## src/rtl/load_store_unit_pkg.sv

```systemverilog
// Shared definitions for the load/store unit: RV32 funct3 codes, controller
// transfer modes, FSM state encoding and the funct3-to-mode decode.
// Ports: none (package).
package lsu_pkg;

   // RV32 load/store funct3 codes
   localparam logic [2:0] F3_LB  = 3'b000;
   localparam logic [2:0] F3_LH  = 3'b001;
   localparam logic [2:0] F3_LW  = 3'b010;
   localparam logic [2:0] F3_LBU = 3'b100;
   localparam logic [2:0] F3_LHU = 3'b101;

   // memory controller transfer modes
   localparam logic [1:0] MODE_WORD = 2'b00;
   localparam logic [1:0] MODE_BYTE = 2'b01;
   localparam logic [1:0] MODE_HALF = 2'b10;

   typedef enum logic [1:0] {
      IDLE  = 2'd0,
      ISSUE = 2'd1,
      WAIT  = 2'd2,
      RESP  = 2'd3
   } lsu_state_t;

   // Only funct3[1:0] selects the width; 011 and the unused upper codes fall
   // back to word, and the sign bit funct3[2] is irrelevant to the transfer.
   function automatic logic [1:0] funct3_to_mode(input logic [1:0] size);
      case (size)
         2'b00:   return MODE_BYTE;
         2'b01:   return MODE_HALF;
         default: return MODE_WORD;
      endcase
   endfunction

endpackage

```

## src/rtl/load_store_unit_if.sv

```systemverilog
// Handshake bundles of the load/store unit.
// lsu_req_if: core request/response (master = core, slave = LSU).
// lsu_mem_if: memory controller command/ready (master = LSU, slave = controller).
interface lsu_req_if #(parameter int ADDR_W = 24);
   logic              req_valid;
   logic              req_ready;
   logic              req_we;
   logic [2:0]        req_funct3;
   logic [ADDR_W-1:0] req_addr;
   logic [31:0]       req_wdata;
   logic              resp_valid;
   logic [31:0]       resp_rdata;
   logic              resp_timeout;
   logic              resp_err;

   modport master (output req_valid, req_we, req_funct3, req_addr, req_wdata,
                   input  req_ready, resp_valid, resp_rdata, resp_timeout, resp_err);
   modport slave  (input  req_valid, req_we, req_funct3, req_addr, req_wdata,
                   output req_ready, resp_valid, resp_rdata, resp_timeout, resp_err);
endinterface

interface lsu_mem_if #(parameter int ADDR_W = 24);
   logic              enable;
   logic [ADDR_W-1:0] addr;
   logic              we;
   logic [31:0]       wdata;
   logic [1:0]        instr_mode;
   logic [31:0]       data_out;
   logic              op_r;

   modport master (output enable, addr, we, wdata, instr_mode,
                   input  data_out, op_r);
   modport slave  (input  enable, addr, we, wdata, instr_mode,
                   output data_out, op_r);
endinterface

```

## src/rtl/load_store_unit_extend.sv

```systemverilog
// load_extend: RV32 sign/zero extension of raw controller read data.
// Latency: combinational. Backpressure: none.
// Ports: funct3 (load type), raw (controller data), ext (extended word).
module load_extend
   import lsu_pkg::*;
(
   input  logic [2:0]  funct3,
   input  logic [31:0] raw,
   output logic [31:0] ext
);

   always_comb begin
      ext = raw;
      case (funct3)
         F3_LB:   ext = {{24{raw[7]}}, raw[7:0]};
         F3_LBU:  ext = {24'd0, raw[7:0]};
         F3_LH:   ext = {{16{raw[15]}}, raw[15:0]};
         F3_LHU:  ext = {16'd0, raw[15:0]};
         default: ext = raw;
      endcase
   end

endmodule

```

## src/rtl/load_store_unit.sv

```systemverilog
// load_store_unit: issues RV32 loads/stores to the memory controller and returns extended data.
// Latency: response 6 edges after accept with the current controller; watchdog ends WAIT after TIMEOUT_CYCLES.
// Backpressure: req_ready only in IDLE; one transaction in flight. Option macro: LSU_MISALIGN_TRAP_EN.
// Ports: clk, rst (sync, active-high), core (lsu_req_if.slave), mem (lsu_mem_if.master).
module load_store_unit #(
   parameter int ADDR_W         = 24,
   parameter int TIMEOUT_CYCLES = 15
) (
   input logic       clk,
   input logic       rst,
   lsu_req_if.slave  core,
   lsu_mem_if.master mem
);
   import lsu_pkg::*;

   localparam int               WD_W    = $clog2(TIMEOUT_CYCLES) + 1;
   localparam logic [WD_W-1:0]  WD_LAST = WD_W'(TIMEOUT_CYCLES - 1);

   lsu_state_t        state, state_nxt;
   logic [ADDR_W-1:0] addr_q;
   logic              we_q;
   logic [31:0]       wdata_q;
   logic [2:0]        funct3_q;
   logic [1:0]        mode_q;
   logic [WD_W-1:0]   wd;
   logic [31:0]       rdata_q;
   logic              timeout_q;
   logic [31:0]       ext_data;
   logic              accept, ready, valid, enable;
   logic              misalign;

`ifdef LSU_MISALIGN_TRAP_EN
   logic       err_q;
   logic [1:0] req_mode;
   assign req_mode = funct3_to_mode(core.req_funct3[1:0]);
   assign misalign = ((req_mode == MODE_HALF) && core.req_addr[0]) ||
                     ((req_mode == MODE_WORD) && (core.req_addr[1:0] != 2'b00));
   assign core.resp_err = err_q;
`else
   assign misalign      = 1'b0;
   assign core.resp_err = 1'b0;
`endif

   load_extend u_ext (
      .funct3 (funct3_q),
      .raw    (mem.data_out),
      .ext    (ext_data)
   );

   always_comb begin
      state_nxt = state;
      ready     = 1'b0;
      valid     = 1'b0;
      enable    = 1'b0;
      accept    = 1'b0;
      case (state)
         IDLE: begin
            ready = 1'b1;
            if (core.req_valid) begin
               accept    = 1'b1;
               state_nxt = misalign ? RESP : ISSUE;
            end
         end
         ISSUE: begin
            enable    = 1'b1;
            state_nxt = WAIT;
         end
         WAIT: begin
            if (mem.op_r || (wd == WD_LAST)) state_nxt = RESP;
         end
         RESP: begin
            valid     = 1'b1;
            state_nxt = IDLE;
         end
         default: state_nxt = IDLE;
      endcase
   end

   always_ff @(posedge clk) begin
      if (rst) begin
         state     <= IDLE;
         addr_q    <= '0;
         we_q      <= 1'b0;
         wdata_q   <= 32'd0;
         funct3_q  <= 3'd0;
         mode_q    <= MODE_WORD;
         wd        <= '0;
         rdata_q   <= 32'd0;
         timeout_q <= 1'b0;
`ifdef LSU_MISALIGN_TRAP_EN
         err_q     <= 1'b0;
`endif
      end else begin
         state     <= state_nxt;
         // qualifiers are only ever high during the single RESP cycle
         timeout_q <= 1'b0;
`ifdef LSU_MISALIGN_TRAP_EN
         err_q     <= 1'b0;
`endif
         if (accept) begin
            addr_q   <= core.req_addr;
            we_q     <= core.req_we;
            wdata_q  <= core.req_wdata;
            funct3_q <= core.req_funct3;
            mode_q   <= funct3_to_mode(core.req_funct3[1:0]);
`ifdef LSU_MISALIGN_TRAP_EN
            if (misalign) begin
               err_q   <= 1'b1;
               rdata_q <= 32'd0;
            end
`endif
         end
         if (state == ISSUE) wd <= '0;
         if (state == WAIT) begin
            // a ready pulse on the expiry cycle still counts as an answer
            if (mem.op_r) begin
               rdata_q <= we_q ? 32'd0 : ext_data;
            end else if (wd == WD_LAST) begin
               timeout_q <= 1'b1;
               rdata_q   <= 32'd0;
            end else if (wd != '1) begin
               wd <= wd + 1'b1;
            end
         end
      end
   end

   assign core.req_ready    = ready;
   assign core.resp_valid   = valid;
   assign core.resp_rdata   = rdata_q;
   assign core.resp_timeout = timeout_q;
   assign mem.enable        = enable;
   assign mem.addr          = addr_q;
   assign mem.we            = we_q;
   assign mem.wdata         = wdata_q;
   assign mem.instr_mode    = mode_q;

endmodule

```

## src/flat_wrapper.sv

```systemverilog
// flat-port wrapper written by rule: the top's interface ports become plain ports
module load_store_unit_flat import lsu_pkg::*;
#(
   parameter int ADDR_W         = 24,
   parameter int TIMEOUT_CYCLES = 15
)
  (clk, rst, core_req_valid, core_req_we, core_req_funct3, core_req_addr, core_req_wdata, core_req_ready, core_resp_valid, core_resp_rdata, core_resp_timeout, core_resp_err, mem_enable, mem_addr, mem_we, mem_wdata, mem_instr_mode, mem_data_out, mem_op_r);
  lsu_req_if #(.ADDR_W(ADDR_W)) core_i ();
  lsu_mem_if #(.ADDR_W(ADDR_W)) mem_i ();
  input logic clk;
  input logic rst;
  input wire logic [$bits(core_i.req_valid)-1:0] core_req_valid;
  input wire logic [$bits(core_i.req_we)-1:0] core_req_we;
  input wire logic [$bits(core_i.req_funct3)-1:0] core_req_funct3;
  input wire logic [$bits(core_i.req_addr)-1:0] core_req_addr;
  input wire logic [$bits(core_i.req_wdata)-1:0] core_req_wdata;
  output wire logic [$bits(core_i.req_ready)-1:0] core_req_ready;
  output wire logic [$bits(core_i.resp_valid)-1:0] core_resp_valid;
  output wire logic [$bits(core_i.resp_rdata)-1:0] core_resp_rdata;
  output wire logic [$bits(core_i.resp_timeout)-1:0] core_resp_timeout;
  output wire logic [$bits(core_i.resp_err)-1:0] core_resp_err;
  output wire logic [$bits(mem_i.enable)-1:0] mem_enable;
  output wire logic [$bits(mem_i.addr)-1:0] mem_addr;
  output wire logic [$bits(mem_i.we)-1:0] mem_we;
  output wire logic [$bits(mem_i.wdata)-1:0] mem_wdata;
  output wire logic [$bits(mem_i.instr_mode)-1:0] mem_instr_mode;
  input wire logic [$bits(mem_i.data_out)-1:0] mem_data_out;
  input wire logic [$bits(mem_i.op_r)-1:0] mem_op_r;
  assign core_i.req_valid = core_req_valid;
  assign core_i.req_we = core_req_we;
  assign core_i.req_funct3 = core_req_funct3;
  assign core_i.req_addr = core_req_addr;
  assign core_i.req_wdata = core_req_wdata;
  assign core_req_ready = core_i.req_ready;
  assign core_resp_valid = core_i.resp_valid;
  assign core_resp_rdata = core_i.resp_rdata;
  assign core_resp_timeout = core_i.resp_timeout;
  assign core_resp_err = core_i.resp_err;
  assign mem_enable = mem_i.enable;
  assign mem_addr = mem_i.addr;
  assign mem_we = mem_i.we;
  assign mem_wdata = mem_i.wdata;
  assign mem_instr_mode = mem_i.instr_mode;
  assign mem_i.data_out = mem_data_out;
  assign mem_i.op_r = mem_op_r;
  load_store_unit #(.ADDR_W(ADDR_W), .TIMEOUT_CYCLES(TIMEOUT_CYCLES)) u_core (.clk(clk), .rst(rst), .core(core_i), .mem(mem_i));
endmodule
```

## config.mk

```make
export PLATFORM = ihp-sg13g2
export DESIGN_NAME = load_store_unit_flat
export DESIGN_NICKNAME = d
export VERILOG_FILES = /design/src/rtl/load_store_unit_pkg.sv /design/src/rtl/load_store_unit_if.sv /design/src/rtl/load_store_unit_extend.sv /design/src/rtl/load_store_unit.sv /design/src/flat_wrapper.sv
export SDC_FILE = /design/constraint.sdc
export NUM_CORES = 1
export LEC_CHECK = 0
export BUFFER_PORTS_ARGS = -buffer_cell sg13g2_buf_2
export CAP_MARGIN = 20
export CORE_MARGIN = 30
export CORE_UTILIZATION = 50
export DETAILED_ROUTE_END_ITERATION = 10
export HOLD_SLACK_MARGIN = 0.12
export PLACE_DENSITY = 0.81
export SYNTH_ARGS = -nofsm -noshare
export SYNTH_HDL_FRONTEND = slang
export SYNTH_SLANG_ARGS = --single-unit
```

## constraint.sdc

```tcl
create_clock -name clk -period 1.4 [get_ports clk]
set_input_delay 0.28 -clock clk [delete_from_list [all_inputs] [get_ports clk]]
set_output_delay 0.28 -clock clk [all_outputs]
set_load 0.005 [all_outputs]
```

### Yosys cells after proc, flatten, opt, wreduce, memory -nomap -nowiden

Index checks and enable logic that the tools add are counted.

| word-level totals | value |
|---|---|
| register bits after elaboration | 102 |
| bits in latches | 0 |
| bits in writable memories | 0 |
| memory bits (read-only) | 0 |
| bits of input ports | 96 |
| output and inout bits | 96 |
| logic and storage cells | 49 |
| memories | 0 |

| cells by class | value |
|---|---|
| add/sub/neg operators | 1 |
| multiply operators | 0 |
| divide/modulo/power cells | 0 |
| $lt $le $gt $ge | 0 |
| eq/ne operators | 11 |
| shift-type cells | 0 |
| muxes and demuxes | 19 |
| bitwise gates (word level) | 1 |
| reduce and logical (&&, ||, !) cells | 8 |

Operators by type and width:

| cell | count |
|---|---|
| 32-bit case mux with 4 select lines | 1 |
| 32-bit 2-to-1 mux | 3 |
| 5-bit 2-to-1 mux | 5 |
| 2-bit case mux with 4 select lines | 1 |
| 3-bit equality test, second input constant | 2 |
| 1-bit 2-to-1 mux | 6 |
| 5-bit by 1-bit adder with 5-bit output, second input constant | 1 |
| 5-bit by 4-bit equality test with 1-bit output, second input constant | 1 |
| 5-bit != test, second input constant | 1 |
| 2-bit by 1-bit equality test with 1-bit output, second input constant | 2 |
| 2-bit equality test, second input constant | 2 |
| 2-bit zero test | 2 |
| 2-bit 2-to-1 mux | 2 |
| 2-bit case mux with 2 select lines | 1 |
| 2-bit AND reduction | 2 |
| 3-bit by 1-bit equality test with 1-bit output, second input constant | 1 |
| 3-bit zero test | 1 |
| 3-bit OR reduction | 1 |
| 2-bit by 1-bit != test with 1-bit output, second input constant | 1 |
| 2-bit != test, second input constant | 1 |
| 2-bit nonzero test | 1 |
| 1-bit logical OR | 1 |
| 1-bit inverter | 1 |

### Longest topological paths before layout

Gate-level depths: netlist of run 1.

| depth | value |
|---|---|
| depth in word-level cells | 6 |
| mapped depth | 7 |

### Modules after synthesis

From an unflattened synthesis of run 1, not the netlist that was laid out.

| unflattened totals | value |
|---|---|
| cells, all modules | 523 |
| area, all modules | 8,752.6 um^2 |

By module, submodules not included:

| module | instances | cells an instance | area an instance (um^2) | seq. area each (um^2) |
|---|---|---|---|---|
| load_store_unit | 1 | 467 | 8,079.5 | 4,996.9 |
| load_extend | 1 | 56 | 673.1 | 0.0 |

### Worst setup path before layout of run 1

OpenSTA, ideal clock, no wires.

| path | value |
|---|---|
| kind | input-to-reg |
| start | input port rst |
| end | register u_core.rdata_q[22] (netlist: u_core.core.resp_rdata[22]) |
| setup time | 0.117 ns |
| arrival time | 0.893 ns |
| slack | 0.390 ns |
| stages on the path | 7 |
| buffers on the path | 3 |
| cell sequence | buf_1 > nor2_1 > nand3_1 > buf_1 > buf_2 > a21oi_1 > a21o_1 |

RTL lines:

| item | line | source |
|---|---|---|
| from (decl) | flat_wrapper.sv:11 | `input logic rst;` |
| to (signal assigned) | load_store_unit.sv:117 | `rdata_q <= we_q ? 32'd0 : ext_data;` |
| to (decl) | load_store_unit.sv:26 | `logic [31:0] rdata_q;` |

### Worst setup path after layout of run 1

| path | value |
|---|---|
| start | register u_core.wd[2] |
| end | register u_core.rdata_q[21] (netlist: u_core.core.resp_rdata[21]) |

| between the ends | value |
|---|---|
| word-level cells in the longest chain between the ends | 3 |

RTL lines:

| item | line | source |
|---|---|---|
| from (decl) | load_store_unit.sv:25 | `logic [WD_W-1:0] wd;` |
| from (signal assigned) | load_store_unit.sv:122 | `wd <= wd + 1'b1;` |
| 5-bit by 4-bit equality test with 1-bit output | load_store_unit.sv:118 | `end else if (wd == WD_LAST) begin` |
| 2-bit nonzero test (no source line) | n/a |  |
| 2-bit AND reduction (no source line) | n/a |  |

No other way between the ends.
A chain may end at the register's enable or synchronous reset.

==> key figures, run 1 <==
Clock tree
  – Clock slew at reported path FFs: 0.04 ns
  – Setup bufs post-CTS: 0
  – Largest buffer count on any clock path: 2
  – Clock latency on the worst-skew pair: 0.33 ns
  – Buffer cell driving the clock tree root: buf_4
  – Inserted Clock Buffers: 17
  – CTS tree: done
  – H-tree depth: 4
  – Clock sinks: 102

Timing
  – Final-report hold violation count: 0
  – Sum Neg Setup Slack: 0 ns
  – Final setup fails: 0
  – Pins over their fanout limit: 1
  – Actual transition at the worst max-transition pin: 0.330 ns
  – Portion of the clock cycle consumed by the worst path in the final layout: 89.1%
  – Minimum period implied by the final worst setup slack: 1.25 ns
  – Achievable frequency: 802 MHz
  – Worst clock skew: 0.00341 ns
  – Final count of pins violating max slew: 0
  – Setup repair after global routing missed its margin: false
  – Headroom to the max-slew limit: 86.8%

Pwr
  – Leakage Power: 0.324 uW
  – VDD IR-drop max: 0.0134 V
  – Cell area power density: 535 nW/um2

Min path
  – Hold Crit Endpoint: u_core.mem.addr[5]
  – Number of stages on the worst hold path: 3
  – Worst hold start: core_req_addr[5]
  – Hold WC Path Type: input port to flop

Yosys
  – Commonest register cell after synthesis: dfrbpq_1
  – Summed instance area of the synthesized netlist: 8210 um2
  – Mapped Cells: 481
  – Mean cell area of the mapped netlist: 17.1 um2
  – Post-synthesis register bit count: 102
  – Yosys warning count: 1
  – Unique cell type count in the Yosys netlist: 25
  – Sequential area share after synthesis: 60.8%

Detailed routing
  – Number of detailed-routing iterations run before antenna repair: 5
  – Drt initial violations: 319
  – Metal4 Wirelength: 1140 um
  – Detailed-route wire length: 23800 um
  – Metal3 wire len: 9520 um
  – Final routed wire length divided by cell count: 27.5 um
  – Post-route Metal2 wirelength: 13100 um
  – Vias per cell: 5.23
  – Via total after detailed routing: 4527
  – Number of DRC violations after detailed routing: 0
  – Antenna-violating nets left: 0

Setup path
  – Sort of element at the start of the critical path: flop
  – Worst Path Required: 1.62 ns
  – Critical register-to-register path startpoint: u_core.wd[2]
  – Flop2flop setup slack: 0.15 ns
  – Number of cells on the worst reg-to-reg path: 6
  – Category of the worst setup path capture point: flop
  – CP arrival: 1.47 ns
  – Reg2reg end: u_core.core.resp_rdata[21]
  – Startpoint of the most critical setup path: u_core.wd[2]
  – WS Path Type: flop to flop
  – Biggest fanout along the worst timing path: 7

Finish
  – Antenna diode count: 0
  – Syn-to-layout area delta: 47.7%
  – Most common cell after layout, fill and taps aside: buf_2
  – Multi-input gate area: 2810 um2
  – Fill cell count: 679
  – Footprint of the flip-flops and latches: 5000 um2
  – Top library cells by usage in the layout, fill and taps aside: buf_2, nand2_1, dfrbpq_1, tiehi, a21oi_1
  – Layout net count: 954
  – Layout cell share with drive strength beyond 1: 25.1%
  – Final core utilization: 76.2%

Outcome
  – Result of the run: finished, violations left
  – Failing checks: max-fanout violations

Floorplan
  – Number of I/O pins: 192
  – Height of the chip: 188 um
  – Well Taps: 0
  – CORE AREA: 15900 um2
  – Overall die area: 35400 um2
  – Starting density of the core: 51.6%
  – Die span in x: 188 um
  – Number of placement rows: 33

Global route
  – Aggregate global routing overflow: 0
  – Number of global-route vias before repair: 4589
  – First-pass GRT wire length: 34800 um
  – Antenna violations before repair: 0
  – Pin count of the biggest net entering global routing: 17
  – Overall global routing resource usage: 8.79%

Placement
  – Count of port buffers added during placement: 190
  – Total half-perimeter wirelength after legalization and detailed placement: 18300 um
  – Weighted congestion reported at the end of routability-driven placement: 0.591

Job
  – Count of maximum capacitance violations: 0
-- state kept, by name, summed over array words and instances, names as in the netlist --
signal and count:
u_core.core.resp_rdata 32, u_core.state 2, u_core.funct3_q 3, u_core.mem.wdata 32
u_core.mem.instr_mode 2, u_core.mem.we 1, u_core.mem.addr 24, u_core.core.resp_timeout 1
u_core.wd 5
-- metrics by stage --
stage                     hold WS, ns  cells  instance area, um2  power (uW)  setup slack [ns]
after detailed placement        0.289    782               10800        4810             0.147
final                           0.132    866               12100        6490             0.153
after floorplan                 0.281    582                8950        4490             0.390
after CTS                       0.120    863               12100        6500             0.164
after global routing            0.115    866               12100        6700            0.0656
after global placement          0.286    782               10800        4790             0.222
-- critical path, cell delays in order (launching register included) --
cell and delay (ns):
dfrbpq_1 0.24, nand3b_1 0.15, or4_1 0.22, and2_1 0.15
buf_2 0.14, buf_2 0.11, a21o_1 0.12
-- cell usage after synthesis (2+ instances only) --
cell | n | area share [%]
nand2_1 | 154 | 14
dfrbpq_1 | 102 | 61
a21oi_1 | 89 | 9.8
a21o_1 | 25 | 3.9
buf_1 | 24 | 2.1
o21ai_1 | 21 | 2.3
inv_1 | 13 | 0.86
nor2_1 | 12 | 1.1
buf_2 | 9 | 0.99
and2_1 | 4 | 0.44
nor3_1 | 4 | 0.44
nand2b_1 | 3 | 0.33
nand3_1 | 3 | 0.33
nand3b_1 | 3 | 0.46
nor4_1 | 3 | 0.40
buf_8 | 2 | 0.57
or4_1 | 2 | 0.35
-- where the power goes --
part / total [uW] / internal [uW] / switching (uW)
clock: 1600 / 884 / 719
sequential: 4190 / 4130 / 57.2
combinational: 699 / 343 / 356
total: 6490 / 5360 / 1130
-- layout make-up --
cell class | count | area share, %
Sequential cell | 102 | 41.2
Timing Repair Buffer | 293 | 25.2
Multi-Input combinational cell | 328 | 23.2
Tie cell | 103 | 6.16
Clock buffer | 17 | 3.23
Inverter | 13 | 0.583
Clock inverter | 10 | 0.449
-- worst max-delay path by stage --
| stage | endpoint | slack [ns] | depth (start not counted) |
|---|---|---|---|
| 4_1_cts | u_core.core.resp_rdata[18] | 0.16 | 6 |
| 2_1_floorplan | u_core.core.resp_rdata[22] | 0.39 | 7 |
| 6_report | u_core.core.resp_rdata[21] | 0.15 | 6 |
| 3_5_place_dp | u_core.mem.wdata[10] | 0.15 | 6 |
| 3_3_place_gp | u_core.funct3_q[2] | 0.22 | 6 |
| 5_1_grt | u_core.core.resp_rdata[21] | 0.07 | 6 |
-- kinds of logic (layout without fill, tap and decap cells) --
group	after synthesis	in the layout	synth area share, %
xor+xnor	1	1	0.177
buf+inv	49	333	4.73
other cells	2	103	0.177
simple gates	191	191	17.8
compound gates	135	135	16.0
flops	102	102	60.8
mux	1	1	0.221
-- timing repair --
action,4_1_cts,5_1_grt
hold buffers,54,3
endpoints found under the hold margin,54,3
gates resized for setup,0,0
-- layer usage --
layer | part of all wire (%) | vias up | track usage, %
Metal4 | 4.8 | 0 | 0.544
Metal1 | - | 2332 | -
Metal3 | 40 | 134 | 12.3
Metal2 | 55 | 2061 | 23.7
Metal5 | 0 | - | 0
(Power assumes the default switching activity.)
==> run 2, diff against run 1 <==
--- a/config.mk
+++ b/config.mk
@@ -8,10 +8,10 @@
 export BUFFER_PORTS_ARGS = -buffer_cell sg13g2_buf_2
 export CAP_MARGIN = 20
 export CORE_MARGIN = 30
-export CORE_UTILIZATION = 50
+export CORE_UTILIZATION = 46
 export DETAILED_ROUTE_END_ITERATION = 10
 export HOLD_SLACK_MARGIN = 0.12
-export PLACE_DENSITY = 0.81
+export PLACE_DENSITY = 0.75
 export SYNTH_ARGS = -nofsm -noshare
 export SYNTH_HDL_FRONTEND = slang
 export SYNTH_SLANG_ARGS = --single-unit
==> run 2 against run 1 <==
Effect of this change: the flow still finishes with violations (max-fanout violations); worst setup slack worse by 0.079 ns; clock skew is 0.0040 ns higher; utilization is 7.1 points lower; critical path type is now input port to flop; critical endpoint is now u_core.mem.wdata[20]; largest cell class unchanged.
==> key figures, run 2 (synthesis gave the netlist of run 1 again) <==
Outcome
  – Result of the run: finished, violations left
  – Failing checks: max-fanout violations

Global route
  – Grt Metal3 use: 12.4%
  – Antenna violations before repair: 0
  – First-pass GRT wire length: 33000 um
  – Routing layer with the top usage in global route: Metal2
  – Metal4 demand-to-capacity share in global routing: 0.0959%
  – Overall global routing resource usage: 7.96%
  – Metal2 track demand over resource in global routing: 20.1%
  – Number of global-route vias before repair: 4598
  – Aggregate global routing overflow: 0
  – Pin count of the biggest net entering global routing: 17

Setup path
  – WS Path Type: input port to flop
  – Cell chain of the critical path: dlygate4sd3_1, buf_2, buf_1, buf_2, buf_1, buf_1, a21oi_1
  – Worst Path Required: 1.60 ns
  – Critical path's most frequent cell: buf_1
  – Library cell contributing the largest single delay on the critical path: dlygate4sd3_1
  – Sort of element at the start of the critical path: input port
  – Biggest fanout along the worst timing path: 8
  – Delay of the slowest cell on the worst path: 0.36 ns
  – Category of the worst setup path capture point: flop
  – CP arrival: 1.53 ns

Clock tree
  – Inserted Clock Buffers: 17
  – Largest buffer count on any clock path: 2
  – Clock slew at reported path FFs: 0.04 ns
  – Buffer cell driving the clock tree root: buf_4
  – Clock sinks: 102
  – CTS tree: done
  – H-tree depth: 4
  – Clock latency on the worst-skew pair: 0.33 ns

Detailed routing
  – Detailed-route wire length: 22600 um
  – Via total after detailed routing: 4441
  – Metal4 Wirelength: 799 um
  – Drt initial violations: 216
  – Antenna-violating nets left: 0
  – Number of DRC violations after detailed routing: 0
  – Final routed wire length divided by cell count: 26.0 um
  – Metal3 wire len: 9840 um
  – Post-route Metal2 wirelength: 12000 um
  – Number of detailed-routing iterations run before antenna repair: 4
  – Vias per cell: 5.10

Timing
  – Headroom to the max-slew limit: 87.5%
  – Achievable frequency: 754 MHz
  – Final count of pins violating max slew: 0
  – Setup repair after global routing missed its margin: false
  – Final worst-path setup slack: 0.0739 ns
  – Actual transition at the worst max-transition pin: 0.314 ns
  – Pins over their fanout limit: 1
  – Worst hold slack across all endpoints: 0.137 ns
  – Worst clock skew: 0.00738 ns
  – Minimum period implied by the final worst setup slack: 1.33 ns
  – Final setup fails: 0
  – Portion of the clock cycle consumed by the worst path in the final layout: 94.7%
  – Final-report hold violation count: 0
  – Sum Neg Setup Slack: 0 ns

Floorplan
  – Overall die area: 37500 um2
  – Well Taps: 0
  – Number of placement rows: 35
  – Starting density of the core: 46.7%
  – Die span in x: 194 um
  – Height of the chip: 194 um
  – CORE AREA: 17600 um2
  – Number of I/O pins: 192

Finish
  – Most common cell after layout, fill and taps aside: buf_2
  – Antenna diode count: 0
  – Syn-to-layout area delta: 48.0%
  – Layout cell share with drive strength beyond 1: 25.2%
  – Layout net count: 958
  – Final core utilization: 69.1%
  – Top library cells by usage in the layout, fill and taps aside: buf_2, nand2_1, dfrbpq_1, tiehi, a21oi_1

Pwr
  – Fraction of power consumed by sequential logic: 64.7%
  – Share of power burned in the clock network: 24.6%
  – Cell area power density: 532 nW/um2
  – VDD IR-drop max: 0.00559 V
  – Fraction of power consumed by combinational cells: 10.7%
  – Sw power: 1120 uW
  – Switching part of the total power: 17.2%
  – Int Pwr: 5350 uW
  – Leakage Power: 0.424 uW

Placement
  – Count of port buffers added during placement: 190
  – Total half-perimeter wirelength after legalization and detailed placement: 17800 um
  – Minimum setup slack after placement: 0.161 ns
  – Weighted congestion reported at the end of routability-driven placement: 0.588

Min path
  – Hold WC Path Type: input port to flop

Job
  – Count of maximum capacitance violations: 0
## run 2: cell count changes in the layout (fill, tap and decap cells not counted), sizes merged
cell	previous run	this run
buf	253	254
dlygate4sd3	57	60
## run 2: path summary, 6_finish.rpt
path                                        endpoint  depth (start not counted)                 start  slack, ns
worst min-delay path              u_core.mem.addr[9]                          3      core_req_addr[9]       0.14
worst min register to register  u_core.mem.wdata[30]                          2  u_core.mem.wdata[30]       0.30
worst max-delay path            u_core.mem.wdata[20]                          7                   rst       0.07
worst max register to register  u_core.mem.wdata[20]                          6       u_core.state[1]       0.19
## run 2: repair_timing
item	CTS	global route
hold buffers	51	9
endpoints found under the hold margin	51	9
resized for setup	0	1
setup buffers	0	0
endpoints found under the setup margin	0	2
## run 2: final cells by class
class                   count  area (um2)
multi-input cells         328        2820
inverters                  13        70.8
tie cells                 103         748
repair buffers            297        3080
clock inverters            10        54.4
clock buffers              17         392
flip-flops and latches    102        5000
fillers                   833        5430
## run 2: worst max-delay path, delay by kind of cell
kind | cells | cell delay, ns
buffers and inverters | 6 | 1.17
AOI/OAI and AO/OA | 1 | 0.08
## run 2: power by group through the flow
stage                     combinational (uW)  clock, uW  sequential [uW]
after floorplan                          271          0             4220
after global routing                     765       1740             4190
after global placement                   562          0             4220
after detailed placement                 575          0             4230
after CTS                                665       1650             4190
final                                    692       1590             4190
## run 2: routing by layer
metal,part of all wire [%],up-vias
Metal1,-,2330
Metal3,43,113
Metal4,3.5,0
Metal2,53,1998
Metal5,0,-
## run 2: through the flow
stage	cells	cell area [um2]	power (uW)
2_1_floorplan	582	8950	4490
3_3_place_gp	783	10700	4790
3_5_place_dp	783	10700	4810
4_1_cts	861	12000	6500
5_1_grt	870	12200	6700
6_report	870	12200	6470
==> run 3, diff against run 2 <==
--- a/config.mk
+++ b/config.mk
@@ -12,6 +12,7 @@
 export DETAILED_ROUTE_END_ITERATION = 10
 export HOLD_SLACK_MARGIN = 0.12
 export PLACE_DENSITY = 0.75
+export REMOVE_ABC_BUFFERS = 1
 export SYNTH_ARGS = -nofsm -noshare
 export SYNTH_HDL_FRONTEND = slang
 export SYNTH_SLANG_ARGS = --single-unit
==> run 3 against run 2 <==
Effect of this change: the run still ends with max-fanout violations unresolved; final area fell by 0.45%; cell count did not move; sequential share of layout area up 0.18 points; first-iteration DRC count is 0.46% higher; sequential power hardly changed; power about the same; utilization is 0.31 points lower; combinational power is 1% lower; worst setup slack improved by 0.083 ns; largest cell class unchanged.
==> key figures, run 3 (synthesis gave the netlist of run 1 again) <==
Clock tree
  – Clock latency on the worst-skew pair: 0.34 ns
  – Clock slew at reported path FFs: 0.04 ns
  – H-tree depth: 4
  – Setup bufs post-CTS: 0
  – Inserted Clock Buffers: 17
  – Buffer cell driving the clock tree root: buf_4
  – CTS tree: done
  – Clock sinks: 102
  – Post-cts repair resize count: 0
  – Largest buffer count on any clock path: 2

Setup path
  – WS Path Type: flop to flop
  – CP arrival: 1.45 ns
  – Cell chain of the critical path: nor2_1, and2_1, buf_1, buf_1, nand2_1, a21oi_1
  – Category of the worst setup path capture point: flop
  – Sort of element at the start of the critical path: flop
  – Number of buffers and inverters on the critical path: 2
  – Critical path's top delay family: simple AND/OR/NAND/NOR gates
  – Worst Path Required: 1.61 ns
  – Biggest fanout along the worst timing path: 8
  – Delay of the slowest cell on the worst path: 0.22 ns
  – Library cell contributing the largest single delay on the critical path: dfrbpq_1
  – Critical path's most frequent cell: buf_1

Detailed routing
  – Number of DRC violations after detailed routing: 0
  – Vias per cell: 5.06
  – Drt initial violations: 217
  – Final routed wire length divided by cell count: 26.8 um
  – Via total after detailed routing: 4405
  – Antenna-violating nets left: 0
  – Number of detailed-routing iterations run before antenna repair: 4
  – Detailed-route wire length: 23300 um

Finish
  – Number of cells in the finished layout apart from fillers: 870
  – Fill cell count: 844
  – Antenna diode count: 0
  – Layout cell share with drive strength beyond 1: 24.0%
  – Layout net count: 958
  – Footprint of the flip-flops and latches: 5000 um2
  – Most common cell after layout, fill and taps aside: buf_2
  – Final core utilization: 68.8%
  – Multi-input gate area: 2810 um2
  – Syn-to-layout area delta: 47.4%
  – Top library cells by usage in the layout, fill and taps aside: buf_2, nand2_1, dfrbpq_1, tiehi, a21oi_1

Pwr
  – Int Pwr: 5350 uW
  – Total power of the final layout: 6470 uW
  – Fraction of power consumed by combinational cells: 10.6%
  – Leakage Power: 0.426 uW
  – Cell area power density: 535 nW/um2
  – Sw power: 1120 uW
  – Switching part of the total power: 17.4%
  – VDD IR-drop max: 0.0121 V
  – Fraction of power consumed by sequential logic: 64.7%
  – Share of power burned in the clock network: 24.8%

Placement
  – Weighted congestion reported at the end of routability-driven placement: 0.599
  – Total half-perimeter wirelength after legalization and detailed placement: 18100 um
  – Count of port buffers added during placement: 190
  – # placed instances: 785

Global route
  – Number of global-route vias before repair: 4500
  – Aggregate global routing overflow: 0
  – Antenna violations before repair: 0
  – First-pass GRT wire length: 33800 um
  – Pin count of the biggest net entering global routing: 17
  – Overall global routing resource usage: 8.19%

Floorplan
  – Height of the chip: 194 um
  – Overall die area: 37500 um2
  – Starting density of the core: 46.7%
  – Well Taps: 0
  – Number of I/O pins: 192
  – CORE AREA: 17600 um2
  – Die span in x: 194 um
  – Number of placement rows: 35

Timing
  – Worst clock skew: 0.00281 ns
  – Pins over their fanout limit: 1
  – Final count of pins violating max slew: 0
  – Minimum period implied by the final worst setup slack: 1.24 ns
  – Actual transition at the worst max-transition pin: 0.321 ns
  – Portion of the clock cycle consumed by the worst path in the final layout: 88.8%
  – Achievable frequency: 805 MHz
  – Final setup fails: 0
  – Setup repair after global routing missed its margin: false
  – Final-report hold violation count: 0
  – Headroom to the max-slew limit: 87.2%

Outcome
  – Result of the run: finished, violations left
  – Failing checks: max-fanout violations

Job
  – Count of maximum capacitance violations: 0

Min path
  – Hold WC Path Type: input port to flop
## run 3: cell types whose count changed in the layout (fill, tap and decap cells not counted)
| cell | previous run | this run |
|---|---|---|
| buf_2 | 198 | 192 |
| dlygate4sd3_1 | 60 | 58 |
| nand2_2 | 1 | 0 |
| nand2_1 | 153 | 154 |
| buf_4 | 4 | 1 |
| buf_1 | 36 | 47 |
## run 3: what timing repair did
action,in CTS,in global routing
hold buffers,55,3
endpoints found under the setup margin,0,0
endpoints found under the hold margin,55,3
## run 3: power groups by stage
stage | Sequential (uW) | Combinational (uW) | Clock, uW
floorplan | 4230 | 218 | 0
CTS | 4180 | 665 | 1640
global route | 4190 | 755 | 1740
finish | 4190 | 683 | 1600
global placement | 4220 | 559 | 0
detailed placement | 4230 | 569 | 0
## run 3: layout make-up
type	count	area share [%]
multi-input cells	328	23.2
clock inverters	10	0.450
flip-flops and latches	102	41.3
repair buffers	297	25.0
tie cells	103	6.18
clock buffers	17	3.24
inverters	13	0.585
## run 3: worst reg2reg max path, stage delays in order, from the launching register on
cell and delay [ns]:
dfrbpq_1 0.22, nor2_1 0.16, and2_1 0.14, buf_1 0.20, buf_1 0.21, nand2_1 0.11, a21oi_1 0.07
## run 3: layer usage
metal	global-route usage [%]	wire length, um	part of all wire, %	vias to the layer above
Metal5	0	0	0	-
Metal3	13.5	10900	47	66
Metal4	0.0360	375	1.6	0
Metal1	-	-	-	2329
Metal2	19.8	12000	52	2010
## run 3: stage by stage
step	cell area, um2	hold slack, ns	TNS, ns	setup WS, ns
global placement	10700	0.286	0	0.214
global route	12100	0.122	0	0.0476
detailed placement	10700	0.287	0	0.165
finish	12100	0.124	0	0.157
CTS	12100	0.120	0	0.155
floorplan	8630	0.274	-3.97	-0.193
## run 3: path summary, 6_finish.rpt
path | depth (start not counted) | slack (ns) | from | endpoint
hold reg to reg | 2 | 0.30 | u_core.mem.wdata[10] | u_core.mem.wdata[10]
setup / recovery | 6 | 0.16 | u_core.state[0] | u_core.mem.wdata[5]
setup reg to reg | 6 | 0.16 | u_core.state[0] | u_core.mem.wdata[5]
hold / removal | 3 | 0.12 | core_req_we | u_core.mem.we
